**src/rtl/cache_range_seq.sv**
```systemverilog
// Range cache-maintenance sequencer: walks [START, END) one cache line at a time,
// issuing flush/inval requests to the selected cache, controlled over Avalon-MM CSRs.
module cache_range_seq #(
  parameter int unsigned LINE_BYTES = 32
) (
  input  logic        clk,
  input  logic        reset,
  input  logic [31:0] amm_address,
  input  logic [31:0] amm_writedata,
  input  logic        amm_read,
  input  logic        amm_write,
  output logic        amm_waitrequest,
  output logic [31:0] amm_readdata,
  output logic        amm_readdatavalid,
  output logic [31:0] icache_req_addr,
  output logic        icache_req_flush,
  output logic        icache_req_inval,
  input  logic        icache_req_ack,
  output logic [31:0] dcache_req_addr,
  output logic        dcache_req_flush,
  output logic        dcache_req_inval,
  input  logic        dcache_req_ack
);
  localparam logic [31:0] LINE_MASK = ~(32'(LINE_BYTES) - 32'd1);
  localparam logic [32:0] LINE_INC  = 33'(LINE_BYTES);

  typedef enum logic [1:0] {S_IDLE = 2'd0, S_ISSUE = 2'd1, S_STEP = 2'd2} state_e;

  state_e      state_q;
  logic [31:0] start_q, end_q, cur_q;
  logic [1:0]  op_q;
  logic        tgt_q, done_q, aborted_q, ign_q, abort_pend_q;
  logic [31:0] rdata_q;
  logic        rvalid_q;
  logic [31:0] ic_addr_q, dc_addr_q;
  logic        ic_flush_q, ic_inval_q, dc_flush_q, dc_inval_q;

  logic        wr_start_s, wr_end_s, wr_cmd_s, wr_status_s;
  logic        cmd_abort_s, cmd_go_s, busy_s, ack_s, empty_s, seq_end_s;
  logic        issue_en_s, issue_tgt_s;
  logic [1:0]  issue_op_s;
  logic [31:0] start_al_s, issue_addr_s, rd_mux_s;
  logic [32:0] sum_s;
  logic        unused_s;

  // Register decode, next-line arithmetic and the request to launch this cycle
  always_comb begin
    wr_start_s  = amm_write && (amm_address[3:2] == 2'd0);
    wr_end_s    = amm_write && (amm_address[3:2] == 2'd1);
    wr_cmd_s    = amm_write && (amm_address[3:2] == 2'd2);
    wr_status_s = amm_write && (amm_address[3:2] == 2'd3);
    cmd_abort_s = wr_cmd_s && amm_writedata[31];
    cmd_go_s    = wr_cmd_s && !amm_writedata[31] && (amm_writedata[1:0] != 2'd0);
    busy_s      = (state_q != S_IDLE);
    ack_s       = tgt_q ? dcache_req_ack : icache_req_ack;
    start_al_s  = start_q & LINE_MASK;
    empty_s     = (start_al_s >= end_q);
    // The 33-bit sum catches a range ending at the top of the address space
    sum_s       = {1'b0, cur_q} + LINE_INC;
    seq_end_s   = sum_s[32] || (sum_s >= {1'b0, end_q}) || abort_pend_q || cmd_abort_s;
    issue_en_s   = 1'b0;
    issue_addr_s = cur_q;
    issue_op_s   = op_q;
    issue_tgt_s  = tgt_q;
    case (state_q)
      S_IDLE: begin
        if (cmd_go_s && !empty_s) begin
          issue_en_s   = 1'b1;
          issue_addr_s = start_al_s;
          issue_op_s   = amm_writedata[1:0];
          issue_tgt_s  = amm_writedata[2];
        end else begin
          issue_en_s = 1'b0;
        end
      end
      S_STEP: begin
        if (!seq_end_s) begin
          issue_en_s   = 1'b1;
          issue_addr_s = sum_s[31:0];
        end else begin
          issue_en_s = 1'b0;
        end
      end
      default: issue_en_s = 1'b0;
    endcase
    case (amm_address[3:2])
      2'd0:    rd_mux_s = start_q;
      2'd1:    rd_mux_s = end_q;
      2'd3:    rd_mux_s = {28'd0, ign_q, aborted_q, done_q, busy_s};
      default: rd_mux_s = 32'd0;
    endcase
  end

  // Sequencer FSM, CSR storage and registered request strobes
  always_ff @(posedge clk or posedge reset) begin
    if (reset) begin
      state_q      <= S_IDLE;
      start_q      <= 32'd0;
      end_q        <= 32'd0;
      cur_q        <= 32'd0;
      op_q         <= 2'd0;
      tgt_q        <= 1'b0;
      done_q       <= 1'b0;
      aborted_q    <= 1'b0;
      ign_q        <= 1'b0;
      abort_pend_q <= 1'b0;
      ic_addr_q    <= 32'd0;
      dc_addr_q    <= 32'd0;
      ic_flush_q   <= 1'b0;
      ic_inval_q   <= 1'b0;
      dc_flush_q   <= 1'b0;
      dc_inval_q   <= 1'b0;
    end else begin
      if (busy_s && (wr_start_s || wr_end_s || (wr_cmd_s && !amm_writedata[31]))) begin
        ign_q <= 1'b1;
      end else if (wr_status_s) begin
        ign_q <= 1'b0;
      end
      if (!busy_s && wr_start_s) start_q <= amm_writedata;
      if (!busy_s && wr_end_s)   end_q   <= amm_writedata;
      case (state_q)
        S_IDLE: begin
          if (cmd_go_s) begin
            op_q         <= amm_writedata[1:0];
            tgt_q        <= amm_writedata[2];
            cur_q        <= start_al_s;
            aborted_q    <= 1'b0;
            abort_pend_q <= 1'b0;
            done_q       <= empty_s;
            state_q      <= empty_s ? S_IDLE : S_ISSUE;
          end
        end
        S_ISSUE: begin
          if (cmd_abort_s) abort_pend_q <= 1'b1;
          if (ack_s)       state_q      <= S_STEP;
        end
        S_STEP: begin
          cur_q <= sum_s[31:0];
          if (seq_end_s) begin
            state_q      <= S_IDLE;
            abort_pend_q <= 1'b0;
            if (abort_pend_q || cmd_abort_s) aborted_q <= 1'b1;
            else                             done_q    <= 1'b1;
          end else begin
            state_q <= S_ISSUE;
          end
        end
        default: state_q <= S_IDLE;
      endcase
      if (issue_en_s) begin
        if (issue_tgt_s) begin
          dc_addr_q  <= issue_addr_s;
          dc_flush_q <= issue_op_s[1];
          dc_inval_q <= issue_op_s[0];
        end else begin
          ic_addr_q  <= issue_addr_s;
          ic_flush_q <= issue_op_s[1];
          ic_inval_q <= issue_op_s[0];
        end
      end else if ((state_q == S_ISSUE) && ack_s) begin
        ic_flush_q <= 1'b0;
        ic_inval_q <= 1'b0;
        dc_flush_q <= 1'b0;
        dc_inval_q <= 1'b0;
      end
    end
  end

  // Read path: data sampled from pre-write state, valid one cycle after the strobe
  always_ff @(posedge clk or posedge reset) begin
    if (reset) begin
      rvalid_q <= 1'b0;
      rdata_q  <= 32'd0;
    end else begin
      rvalid_q <= amm_read;
      if (amm_read) rdata_q <= rd_mux_s;
    end
  end

  assign unused_s          = ^{amm_address[31:4], amm_address[1:0]};
  assign amm_waitrequest   = 1'b0;
  assign amm_readdata      = rdata_q;
  assign amm_readdatavalid = rvalid_q;
  assign icache_req_addr   = ic_addr_q;
  assign icache_req_flush  = ic_flush_q;
  assign icache_req_inval  = ic_inval_q;
  assign dcache_req_addr   = dc_addr_q;
  assign dcache_req_flush  = dc_flush_q;
  assign dcache_req_inval  = dc_inval_q;
endmodule
```
**config.mk**
```make
export PLATFORM = asap7
export DESIGN_NAME = cache_range_seq
export DESIGN_NICKNAME = d
export VERILOG_FILES = /design/src/rtl/cache_range_seq.sv
export SDC_FILE = /design/constraint.sdc
export NUM_CORES = 1
export LEC_CHECK = 0
export ABC_AREA = 1
export BUFFER_PORTS_ARGS = -buffer_cell BUFx3_ASAP7_75t_R
export CAP_MARGIN = 20
export CORE_ASPECT_RATIO = 1.5
export CORE_MARGIN = 1
export CORE_UTILIZATION = 50
export CORNER = WC
export CTS_CLUSTER_SIZE = 40
export DETAILED_ROUTE_END_ITERATION = 8
export PLACE_DENSITY = 0.74
export SYNTH_ARGS = -nofsm -noshare
export SYNTH_HDL_FRONTEND = slang
export SYNTH_SLANG_ARGS = --single-unit
```
**constraint.sdc**
```tcl
# times in ps, capacitances in fF
create_clock -name clk -period 1280 [get_ports clk]
set_input_delay 384 -clock clk [delete_from_list [all_inputs] [get_ports clk]]
set_output_delay 384 -clock clk [all_outputs]
set_load 10 [all_outputs]
```
Word-level counts from Yosys, hierarchy flattened
Index checks and enable logic that the tools add are counted.
{"block": "totals", "memories": 0, "romBits": 0, "in_bits": 70, "latch_bits": 0, "elab_cells": 115, "ramBits": 0, "ff_bits": 206}
{"block": "op_classes", "n_div": 0, "n_reduce_logical": 39, "n_eq_ne": 13, "n_addsub": 1, "magnitude_cmp": 2, "n_bitwise": 1, "muxes": 41, "mul": 0, "n_shift": 0}
{"op": "32-bit one-hot mux with 2 select lines", "count": 2}
{"op": "32-bit two-way mux", "count": 3}
{"op": "32-bit one-hot mux with 3 select lines", "count": 1}
{"op": "32-bit by 6-bit adder with 33-bit output (second input constant)", "count": 1}
{"op": "33-bit by 32-bit >= comparator with 1-bit output", "count": 1}
{"op": "32-bit >= comparator", "count": 1}
{"op": "1-bit two-way mux", "count": 26}
{"op": "2-bit != test (second input constant)", "count": 7}
{"op": "2-bit AND reduction", "count": 7}
{"op": "1-bit logical AND", "count": 12}
{"op": "4-bit AND reduction", "count": 3}
{"op": "2-bit nonzero test", "count": 5}
{"op": "2-bit two-way mux", "count": 4}
{"op": "2-bit == test (second input constant)", "count": 3}
{"op": "1-bit logical OR", "count": 6}
{"op": "1-bit one-hot mux with 2 select lines", "count": 3}
{"op": "2-bit one-hot mux with 3 select lines", "count": 1}
{"op": "2-bit by 1-bit == test with 1-bit output (second input constant)", "count": 2}
{"op": "2-bit logical NOT", "count": 2}
{"op": "1-bit logical NOT", "count": 3}
{"op": "1-bit one-hot mux with 3 select lines", "count": 1}
{"op": "3-bit nonzero test", "count": 1}
{"op": "2-bit by 1-bit != test with 1-bit output (second input constant)", "count": 1}
{"op": "1-bit inverter", "count": 1}

Logic depth before layout (Yosys ltp)
Gate-level depths: netlist (run 1).
{"block": "depth", "ltp_word": 9, "depth_mapped": 21, "ltp_nobuf": 19}

Worst setup path after synthesis (run 1)
Ideal clock, no wire load.
{"block": "synth_timing", "path_kind": "input -> register", "start": "in amm_address[2]", "end": "reg ic_addr_q[10], in the netlist icache_req_addr[10]", "n_path_buf": 2, "path_slack_ps": 392.6, "required_ps": 1242.5, "cell_stages": 12, "arrival_ps": 850.0, "cell_sequence": "INVx1 > AND3x1 > AND2x2 > OA21x2 > AND2x2 > AND3x1 > OAI21x1 > INVx1 > OAI21x1 > BUFx6f > BUFx4f > OAI21x1"}
{"block": "synth_between", "elab_chain_cells": 9, "word_cells_on_any_way": 17}
{"item": "from (decl)", "line_no": "8", "rtl": "input logic [31:0] amm_address,"}
{"item": "2-bit == test *", "line_no": "50", "rtl": "wr_cmd_s = amm_write && (amm_address[3:2] == 2'd2);"}
{"item": "1-bit logical AND *", "line_no": "50"}
{"item": "1-bit logical AND (2 in a row)", "line_no": "53", "rtl": "cmd_go_s = wr_cmd_s && !amm_writedata[31] && (amm_writedata[1:0] != 2'd0);"}
{"item": "1-bit logical AND", "line_no": "67", "rtl": "if (cmd_go_s && !empty_s) begin"}
{"item": "1-bit two-way mux", "line_no": "67"}
{"item": "1-bit two-way mux", "line_no": "65", "rtl": "case (state_q)"}
{"item": "1-bit inverter (no source line)"}
{"item": "2-bit AND reduction (no source line)"}
{"item": "to (signal assigned)", "line_no": "156", "rtl": "ic_addr_q <= issue_addr_s;"}
{"item": "to (decl)", "line_no": "35", "rtl": "logic [31:0] ic_addr_q, dc_addr_q;"}
Mark *: on every way between the ends. The rest lies on a longest branch, timed or not.
A chain may end at the register's enable or synchronous reset.

Worst setup path in the final report (run 1)
{"block": "layout_timing", "start": "reg cur_q[10]", "end": "reg dc_addr_q[11], in the netlist dcache_req_addr[11]"}
{"block": "layout_between", "elab_chain_cells": 8, "word_cells_on_any_way": 10}
{"item": "from (decl)", "line_no": "30", "rtl": "logic [31:0] start_q, end_q, cur_q;"}
{"item": "from (signal assigned)", "line_no": "126", "rtl": "cur_q <= start_al_s;"}
{"item": "from (signal assigned)", "line_no": "138", "rtl": "cur_q <= sum_s[31:0];"}
{"item": "32-bit by 6-bit adder with 33-bit output *", "line_no": "59", "rtl": "sum_s = {1'b0, cur_q} + LINE_INC;"}
{"item": "33-bit by 32-bit >= comparator with 1-bit output", "line_no": "60", "rtl": "seq_end_s = sum_s[32] || (sum_s >= {1'b0, end_q}) || abort_pend_q || cmd_abort_s;"}
{"item": "1-bit logical OR (3 in a row)", "line_no": "60"}
{"item": "1-bit two-way mux", "line_no": "77", "rtl": "if (!seq_end_s) begin"}
{"item": "1-bit one-hot mux with 2 select lines", "line_no": "65"}
{"item": "2-bit AND reduction (no source line)"}
{"item": "to (signal assigned)", "line_no": "152", "rtl": "dc_addr_q <= issue_addr_s;"}
{"item": "to (decl)", "line_no": "35"}
Marks and branches as above.

==> flow_summary_export.csv, run 1 <==
group,metric,value,unit
floorplan,die_h,26.8,um
yosys,yosysTopAreaCellShare,35.2,%
floorplan,rows,91,
yosys,synthTopCellsByArea,"DFFASRHQNx1, OAI21x1, NAND2x1",
drt,drc_errors,0,
yosys,yosysTopAreaCell,"DFFASRHQNx1",
global_routing,grt_util_m2,24.8,%
global_routing,grt_usage,11.2,%
global_routing,use_m4,2.44,%
yosys,yosys_warnings,1,
sta,drv_slew,0,
critical_path,path_class,"flop to flop",
drt,antenna_left,0,
drt,drt-m2-wl,1590,um
sta,hold_viol,0,
final_layout,final.fill_count,2197,
floorplan,start_util,50.6,%
placed_design,finalWeightedCongestion,0.574,
drt,drt_wl_total,4520,um
final_layout,drive_above_1_share,17.7,%
clocking,cts_buffers,17,
sta,slew_headroom,13.7,%
run_status,status,"finished, final reports clean",
critical_path,start_kind,"flop",
power,vdd_ir_drop_max,2.27,mV
sta,fin_crit_sh,83.2,%
clocking,cts_tree,"built",
critical_path,crit_family,"simple AND/OR/NAND/NOR gates",
power,total_power,989,uW
clocking,cts_root_buffer,"BUFx8",
yosys,synthTopCellsByCount,"INVx1, DFFASRHQNx1, NAND2x1",
clocking,clk_latency,118,ps
final_layout,final_util,57.1,%
drt,dr_total_vias,14469,
critical_path,path_cells,"NOR2x1, NAND2x1, NOR3x1, NAND3x1, NAND2x1, XOR2x2, NOR2x1, NAND2x2, NOR2x2, NAND2x1, OAI21x1, NOR3x2, OAI21x1, BUFx5, NAND2x2, OAI21x1",
placed_design,portBuffers,130,
critical_path,cpMaxStageDelayCell,"DFFASRHQNx1",
global_routing,m3_usage,23.9,%
job,max_cap_viol_count,0,
sta,rsz0062_at_grt,"no",
sta,tightest_slew,276,ps
worst_hold_path,hp-class,"flop to flop",
critical_path,path_buf_inv,1,
drt,initialDrtViolationCount,349,
final_layout,multiInputGateArea,111,um2
final_layout,nNetsFinal,1943,
clocking,holdBufCountCts,0,
drt,first_pass_iters,4,
yosys,synth.ff_latch_count,191,
drt,dr_wl_m4,453,um
final_layout,area_growth,12.7,%
drt,wl_per_cell,2.19,um
sta,fin_crit,1065,ps
power,powerDensity,4270,nW/um2
yosys,synth_area_per_cell,0.128,um2
yosys,syn_inst,1605,
drt,avgViaCountPerCell,7.00,
floorplan,core,406,um2
sta,setup_violations,0,
floorplan,dieArea,498,um2
yosys,synth_cell_types,37,
global_routing,overflow,0,
critical_path,cp-end-kind,"flop",
placed_design,place.detailed.hpwl,3440,um
yosys,async_flop_share,100,%
final_layout,regArea,72.4,um2
global_routing,grt_pass1_wl,7130,um
critical_path,required,1359,ps
yosys,synthFlopType,"DFFASRHQNx1",
critical_path,worst-path-max-fanout,12,
sta,finalSetupTns,0,ps
sta,clock.fmax,939,MHz
power,p_leak,2.30,uW
global_routing,grt_pass1_vias,13761,
drt,wl_m3,2350,um
floorplan,io_pins,172,
clocking,cts.path.max_buffers,2,
global_routing,grt_busiest_layer,"M2",
yosys,yosysMostFrequentCell,"INVx1",
floorplan,die_w,18.6,um
clocking,cts_resized,0,
critical_path,cp_data_arrival_time,1143,ps
yosys,synth_seq_area_share,35.2,%
clocking,clk_pin_slew,21,ps
yosys,synth_area,206,um2
global_routing,grt_start_max_net_pins,73,
critical_path,critPathMaxStageDelay,149,ps
clocking,cts_htree_levels,4,
sta,clock_skew,10.5,ps
final_layout,diodes,0,
clocking,cts_sinks,191,
clocking,cts_post_setup_buffers_inserted,0,
[kinds of logic after synthesis]
| family | after synthesis | share of synthesized area [%] |
|---|---|---|
| AOI/OAI and AO/OA | 508 | 27.4 |
| and+or+nand+nor | 504 | 25.4 |
| buffers and inverters | 380 | 10.5 |
| DFF | 191 | 35.2 |
| xor gates and xnor gates | 14 | 1.09 |
| adders and majority gates | 6 | 0.383 |
| other | 2 | 0.0426 |
[cell type report]
| type | instances | area share [%] |
|---|---|---|
| clock buffers | 21 | 2.57 |
| tie cells | 202 | 3.81 |
| flip-flops and latches | 191 | 31.3 |
| inverters | 275 | 5.26 |
| well taps | 182 | 2.29 |
| multi-input cells | 1032 | 48.1 |
| repair buffers | 154 | 5.90 |
| clock inverters | 11 | 0.768 |
[placed cells by master, fill, tap and decap left out, types with 3 or more instances in the layout]
cell          instances
INVx1               268
DFFASRHQNx1         191
TIEHIx1             191
NAND2x1             169
NOR2x1              164
OAI21x1             155
AO21x1              152
BUFx3               134
AOI21x1              93
NAND2x2              58
NAND3x1              49
AOI22x1              39
AO22x1               31
OA21x2               26
AND3x1               20
AND2x2               16
BUFx16f              16
BUFx2                13
TIELOx1              11
XOR2x2                9
OR3x1                 8
NOR2x2                8
INVx2                 6
OA211x2               6
MAJx2                 6
NOR3x1                5
XNOR2x2               5
INVx6                 5
BUFx6f                5
AO221x1               3
OR2x2                 3
CKINVDCx5p33          3
BUFx5                 3
[power breakdown]
group / internal [uW] / total [uW] / switching (uW)
Clock: 82.1 / 142 / 60.0
Sequential: 199 / 262 / 62.3
Combinational: 201 / 585 / 382
[per-stage QoR]
step / instance area (um2) / hold WS [ps] / cells / setup WS (ps)
2_1_floorplan: 214 / 78.9 / 1805 / 393
3_3_place_gp: 224 / 82.5 / 2036 / 212
3_5_place_dp: 224 / 83.9 / 2036 / 207
4_1_cts: 232 / 83.7 / 2068 / 215
5_1_grt: 232 / 86.8 / 2068 / 174
6_report: 232 / 85.2 / 2068 / 215
[path summary, 6_finish.rpt]
kind,startpoint,endpoint,slack [ps],depth (start not counted)
setup / recovery,cur_q[10]$_DFFE_PP0P_,dcache_req_addr[11]$_DFFE_PP0P_,215,16
min in group asynchronous,reset,icache_req_addr[11]$_DFFE_PP0P_,294,2
max in group asynchronous,reset,cur_q[29]$_DFFE_PP0P_,752,3
hold / removal,abort_pend_q$_DFFE_PP0P_,abort_pend_q$_DFFE_PP0P_,85,1
hold reg to reg,abort_pend_q$_DFFE_PP0P_,abort_pend_q$_DFFE_PP0P_,85,1
setup reg to reg,cur_q[10]$_DFFE_PP0P_,dcache_req_addr[11]$_DFFE_PP0P_,215,16
[sequential cells by signal (all words and copies together), names as in the netlist]
| register | flops |
|---|---|
| amm_readdatavalid | 1 |
| icache_req_flush | 1 |
| end_q | 32 |
| abort_pend_q | 1 |
| amm_readdata | 32 |
| op_q | 2 |
| tgt_q | 1 |
| dcache_req_addr | 27 |
| cur_q | 27 |
| dcache_req_inval | 1 |
| aborted_q | 1 |
| state_q | 2 |
| done_q | 1 |
| ign_q | 1 |
| start_q | 32 |
| icache_req_addr | 27 |
| dcache_req_flush | 1 |
| icache_req_inval | 1 |
[metal layers]
layer  part of all wire [%]  up-vias
M1                        -     5467
M2                       35     8040
M3                       52      861
M4                       10       99
M5                      2.8        2
M6                    0.044        0
M7                        0        -
No activity file was read; power rests on OpenSTA's default activity.
==> run 2: changes to the inputs <==
ABC_AREA = 0   (was 1)
PLACE_DENSITY = 0.75   (was 0.74)
clock period = 925 ps   (was 1280 ps; I/O delays follow)
==> run 2 against run 1 <==
Area after synthesis decreased by 12%. Power increased by 35%. Die area decreased by 11%. Combinational power increased by 27%. Critical path type unchanged. Largest power group unchanged. Highest routed layer is now M5.
==> flow_summary_export.csv, run 2 <==
group,metric,value,unit
clocking,cts_tree,"built",
global_routing,overflow,0,
sta,rsz0062_at_grt,"no",
global_routing,grt_usage,11.7,%
final_layout,area_growth,15.2,%
clocking,cts_htree_levels,4,
drt,drt-m2-wl,1400,um
drt,first_pass_iters,4,
yosys,yosys_warnings,1,
floorplan,die_w,17.5,um
yosys,yosysTopAreaCellShare,40.2,%
clocking,cts.path.max_buffers,2,
critical_path,reg2reg_from,"cur_q[9]$_DFFE_PP0P_",
worst_hold_path,hp-class,"flop to flop",
drt,drt_wl_total,4280,um
worst_hold_path,worstHoldEndpoint,"amm_readdata[20]$_DFFE_PP0P_",
critical_path,cp-end-kind,"flop",
critical_path,start_kind,"flop",
critical_path,worst-path-max-fanout,21,
worst_hold_path,min_path_cells,1,
sta,finalSetupTns,0,ps
yosys,yosysMostFrequentCell,"DFFASRHQNx1",
yosys,yosysTopAreaCell,"DFFASRHQNx1",
sta,drv_slew,0,
global_routing,grt_pass1_wl,6560,um
sta,setup_violations,0,
global_routing,grt_pass1_vias,12298,
drt,wl_m3,2280,um
floorplan,rows,85,
yosys,synth_cell_types,44,
power,total_power,1330,uW
yosys,async_flop_share,100,%
critical_path,path_class,"flop to flop",
drt,dr_total_vias,13496,
floorplan,dieArea,441,um2
power,p_leak,1.99,uW
critical_path,required,1027,ps
yosys,synth.ff_latch_count,191,
yosys,syn_inst,1301,
yosys,synth_seq_area_share,40.2,%
sta,slew_headroom,17.0,%
final_layout,final.fill_count,1854,
drt,drc_errors,0,
clocking,cts_root_buffer,"BUFx8",
floorplan,core,354,um2
run_status,status,"finished, final reports clean",
global_routing,grt_start_max_net_pins,66,
sta,clock_skew,9.71,ps
placed_design,placed_cells,1733,
sta,hold_slack,80.3,ps
yosys,synthTopCellsByArea,"DFFASRHQNx1, OA21x2, NAND2x1",
critical_path,r2r_cells,11,
worst_hold_path,hold_start,"amm_readdata[20]$_DFFE_PP0P_",
final_layout,regArea,72.4,um2
final_layout,drive_above_1_share,33.0,%
drt,dr_wl_m4,448,um
power,vdd_ir_drop_max,2.91,mV
drt,avgViaCountPerCell,7.65,
sta,tightest_slew,266,ps
sta,fin_crit_sh,97.7,%
yosys,synth_area_per_cell,0.138,um2
clocking,cts_buffers,17,
floorplan,start_util,50.8,%
final_layout,final_cells,1765,
clocking,clk_latency,117,ps
power,powerDensity,6430,nW/um2
drt,antenna_left,0,
final_layout,multiInputGateArea,91.7,um2
floorplan,io_pins,172,
clocking,clk_pin_slew,20,ps
yosys,synthTopCellsByCount,"DFFASRHQNx1, INVx1, OA21x2",
critical_path,r2r_slack,22,ps
critical_path,cp_data_arrival_time,1006,ps
drt,wl_per_cell,2.42,um
yosys,synth_area,180,um2
placed_design,finalWeightedCongestion,0.615,
yosys,synthFlopType,"DFFASRHQNx1",
sta,hold_viol,0,
clocking,cts_sinks,191,
critical_path,r2r_end,"dcache_req_addr[28]$_DFFE_PP0P_",
floorplan,die_h,25.2,um
sta,fin_crit,903,ps
final_layout,diodes,0,
sta,clock.fmax,1110,MHz
clocking,holdBufCountCts,0,
placed_design,portBuffers,130,
placed_design,place.detailed.hpwl,3140,um
final_layout,mostFrequentLayoutCells,"DFFASRHQNx1, TIEHIx1, INVx1, OA21x2, BUFx3",
final_layout,nNetsFinal,1652,
job,max_cap_viol_count,0,
drt,initialDrtViolationCount,321,
## run 2: cell types whose count changed after synthesis, sizes merged, moves of 49 or more
cell / change
OR3: +59
OA21: +117
NAND2: -131
OAI21: -139
AOI21: -67
NOR2: -146
INV: -107
AND2: +49
AO21: -90
## run 2: kinds of logic (layout without fill, tap and decap cells)
family	after synthesis	in the layout	synth area share (%)
AO/OA/AOI/OAI	438	438	28.9
AND/OR/NAND/NOR	343	343	17.6
buffers and inverters	276	370	8.80
flip-flops	191	191	40.2
XOR/XNOR	42	42	3.76
adder cells (fa/ha/maj)	9	9	0.656
other	2	202	0.0486
## run 2: final cells by class
cell class | count | area share [%]
Clock buffer | 23 | 3.05
Clock inverter | 9 | 0.521
Inverter | 168 | 3.58
Multi-Input combinational cell | 832 | 44.2
Sequential cell | 191 | 34.9
Tap cell | 170 | 2.39
Tie cell | 202 | 4.26
Timing Repair Buffer | 170 | 7.01
## run 2: power breakdown
group,internal (uW),switching [uW]
registers,305,86.7
logic,333,408
clock network,118,79.6
## run 2: worst max path at each step
stage | startpoint | end | slack, ps | cells past startpoint
after floorplan | cur_q[9]$_DFFE_PP0P_ | icache_req_addr[31]$_DFFE_PP0P_ | 60 | 14
after global placement | cur_q[9]$_DFFE_PP0P_ | icache_req_addr[28]$_DFFE_PP0P_ | 32 | 11
after detailed placement | cur_q[9]$_DFFE_PP0P_ | icache_req_addr[28]$_DFFE_PP0P_ | 28 | 11
after CTS | cur_q[9]$_DFFE_PP0P_ | dcache_req_addr[28]$_DFFE_PP0P_ | 17 | 11
after global routing | cur_q[12]$_DFFE_PP0P_ | dcache_req_addr[28]$_DFFE_PP0P_ | 3 | 11
final | cur_q[9]$_DFFE_PP0P_ | dcache_req_addr[28]$_DFFE_PP0P_ | 22 | 11
## run 2: routing by layer
| metal | vias to the layer above | global-route usage (%) | part of all wire, % |
|---|---|---|---|
| M1 | 4860 | - | - |
| M2 | 7617 | 24.5 | 33 |
| M3 | 907 | 25.4 | 53 |
| M4 | 112 | 3.31 | 10 |
| M5 | 0 | 3.49 | 3.5 |
| M6 | 0 | 0 | 0 |
| M7 | - | 0 | 0 |
## run 2: repair_timing
item,in CTS,in global routing
setup endpoints to repair,0,28
setup buffers,0,0
endpoints found under the hold margin,0,0
resized for setup,0,2
## run 2: critical path: stages, from the launching register on
cell	delay, ps
DFFASRHQNx1	92
OR5x2	126
OR3x1	70
OR3x1	52
XOR2x2	68
XNOR2x2	60
OR4x1	66
OR4x1	93
AND2x4	60
AND2x4	59
AO32x1	79
OA21x2	47
## run 2: stage by stage
| stage | utilization, % | cell area (um2) | setup slack, ps |
|---|---|---|---|
| after floorplan | - | 189 | 59.8 |
| after global placement | 56.4 | 200 | 32.2 |
| after detailed placement | 56.4 | 200 | 27.9 |
| after CTS | 58.4 | 207 | 17.1 |
| after global routing | 58.5 | 207 | 3.21 |
| final | 58.5 | 207 | 21.7 |
==> run 3: changes to the inputs <==
PLACE_DENSITY = 0.72   (was 0.75)
clock period = 1145 ps   (was 925 ps; I/O delays follow)
==> run 3 against run 2 <==
First-iteration DRC count decreased by 2.5%. Count of clock-buffer cells in the layout unchanged. Clock skew increased by 5.9 ps. Cell count decreased by 1.4%. Sequential share of layout area increased by 0.37 points. Critical endpoint is now dcache_req_addr[9]$_DFFE_PP0P_. Highest routed layer unchanged.
==> flow_summary_export.csv, run 3 (synthesis results as in run 2) <==
group,metric,value,unit
run_status,status,"finished, final reports clean",
clocking,cts_root_buffer,"BUFx8",
critical_path,reg2reg_from,"cur_q[9]$_DFFE_PP0P_",
final_layout,multiInputGateArea,91.6,um2
power,p_leak,1.95,uW
sta,hold_viol,0,
placed_design,portBuffers,130,
sta,clock.fmax,977,MHz
worst_hold_path,worstHoldEndpoint,"amm_readdata[21]$_DFFE_PP0P_",
floorplan,start_util,50.8,%
floorplan,rows,85,
final_layout,mostFrequentLayoutCells,"DFFASRHQNx1, TIEHIx1, INVx1, OA21x2, BUFx3",
critical_path,r2r_slack,121,ps
global_routing,grt_pass1_wl,6570,um
critical_path,worst-path-max-fanout,26,
drt,avgViaCountPerCell,7.74,
critical_path,r2r_end,"dcache_req_addr[9]$_DFFE_PP0P_",
sta,finalSetupTns,0,ps
final_layout,nNetsFinal,1627,
critical_path,cp_data_arrival_time,1108,ps
worst_hold_path,hold_start,"amm_readdata[21]$_DFFE_PP0P_",
placed_design,finalWeightedCongestion,0.621,
sta,tightest_slew,256,ps
clocking,cts_post_setup_buffers_inserted,0,
final_layout,regArea,72.4,um2
global_routing,grt_usage,11.7,%
critical_path,path_class,"flop to flop",
final_layout,drive_above_1_share,31.8,%
critical_path,start_kind,"flop",
clocking,cts.path.max_buffers,2,
power,total_power,1070,uW
sta,clock_skew,15.6,ps
sta,slew_headroom,19.9,%
final_layout,area_growth,14.0,%
floorplan,core,354,um2
power,powerDensity,5210,nW/um2
drt,initialDrtViolationCount,313,
sta,hold_slack,80.4,ps
drt,wl_per_cell,2.47,um
floorplan,die_h,25.2,um
clocking,cts_htree_levels,4,
floorplan,dieArea,441,um2
critical_path,r2r_cells,11,
clocking,cts_resized,0,
critical_path,required,1229,ps
critical_path,cp-end-kind,"flop",
global_routing,grt_pass1_vias,12141,
worst_hold_path,min_path_cells,1,
sta,setup_violations,0,
job,max_cap_viol_count,0,
clocking,clk_pin_slew,20,ps
drt,drt_wl_total,4290,um
clocking,cts_buffers,17,
placed_design,place.detailed.hpwl,3090,um
floorplan,die_w,17.5,um
worst_hold_path,hp-class,"flop to flop",
sta,fin_crit_sh,89.4,%
sta,fin_crit,1024,ps
global_routing,overflow,0,
clocking,cts_sinks,191,
final_layout,diodes,0,
power,vdd_ir_drop_max,2.15,mV
sta,drv_slew,0,
drt,drc_errors,0,
clocking,clk_latency,124,ps
global_routing,grt_start_max_net_pins,88,
clocking,holdBufCountCts,0,
final_layout,final.fill_count,1920,
floorplan,io_pins,172,
sta,rsz0062_at_grt,"no",
drt,antenna_left,0,
clocking,cts_tree,"built",
drt,first_pass_iters,6,
drt,dr_total_vias,13459,
## run 3: cell types whose count changed in the layout (fill, tap and decap cells not counted), sizes merged
cell,previous run,this run
BUF,193,168
## run 3: worst max path at each step
stage	start	end	slack (ps)	cells past startpoint
detailed placement	cur_q[9]$_DFFE_PP0P_	dcache_req_addr[9]$_DFFE_PP0P_	147	11
finish	cur_q[9]$_DFFE_PP0P_	dcache_req_addr[9]$_DFFE_PP0P_	121	11
CTS	cur_q[9]$_DFFE_PP0P_	dcache_req_addr[9]$_DFFE_PP0P_	140	11
global placement	cur_q[9]$_DFFE_PP0P_	dcache_req_addr[9]$_DFFE_PP0P_	158	11
floorplan	cur_q[9]$_DFFE_PP0P_	icache_req_addr[31]$_DFFE_PP0P_	280	14
global route	cur_q[9]$_DFFE_PP0P_	dcache_req_addr[6]$_DFFE_PP0P_	104	11
## run 3: worst max-delay path: stages, from the launching register on
cell	delay, ps
DFFASRHQNx1	134
OR5x1	130
NOR2x1	119
AND2x2	86
OA21x2	46
OR5x1	72
OR3x1	56
AO211x2	40
AO31x2	67
NAND2x1	75
AND2x4	75
OA31x2	65
## run 3: report_power, final
group          total [uW]  internal (uW)  switching, uW
sequential            326            247           79.0
combinational         584            264            319
clock                 158           92.3           65.1
total                1070            603            463
## run 3: cell type report
type | count | area share, %
flip-flops and latches | 191 | 35.3
inverters | 168 | 3.62
clock buffers | 23 | 2.98
multi-input cells | 832 | 44.7
clock inverters | 9 | 0.540
well taps | 170 | 2.42
tie cells | 202 | 4.31
repair buffers | 145 | 6.14
## run 3: per-stage QoR
step	std cells	cell area (um2)	util (%)	setup WS [ps]
finish	1740	205	57.8	121
global route	1740	205	57.8	104
CTS	1740	205	57.8	140
detailed placement	1708	198	55.8	147
global placement	1708	198	55.8	158
floorplan	1501	189	-	280
## run 3: layer usage
| metal | track usage [%] | wire length (um) | up-vias |
|---|---|---|---|
| M1 | - | - | 4811 |
| M2 | 25.6 | 1470 | 7655 |
| M3 | 25.0 | 2260 | 889 |
| M4 | 3.20 | 433 | 104 |
| M5 | 3.12 | 126 | 0 |
| M6 | 0 | 0 | 0 |
| M7 | 0 | 0 | - |
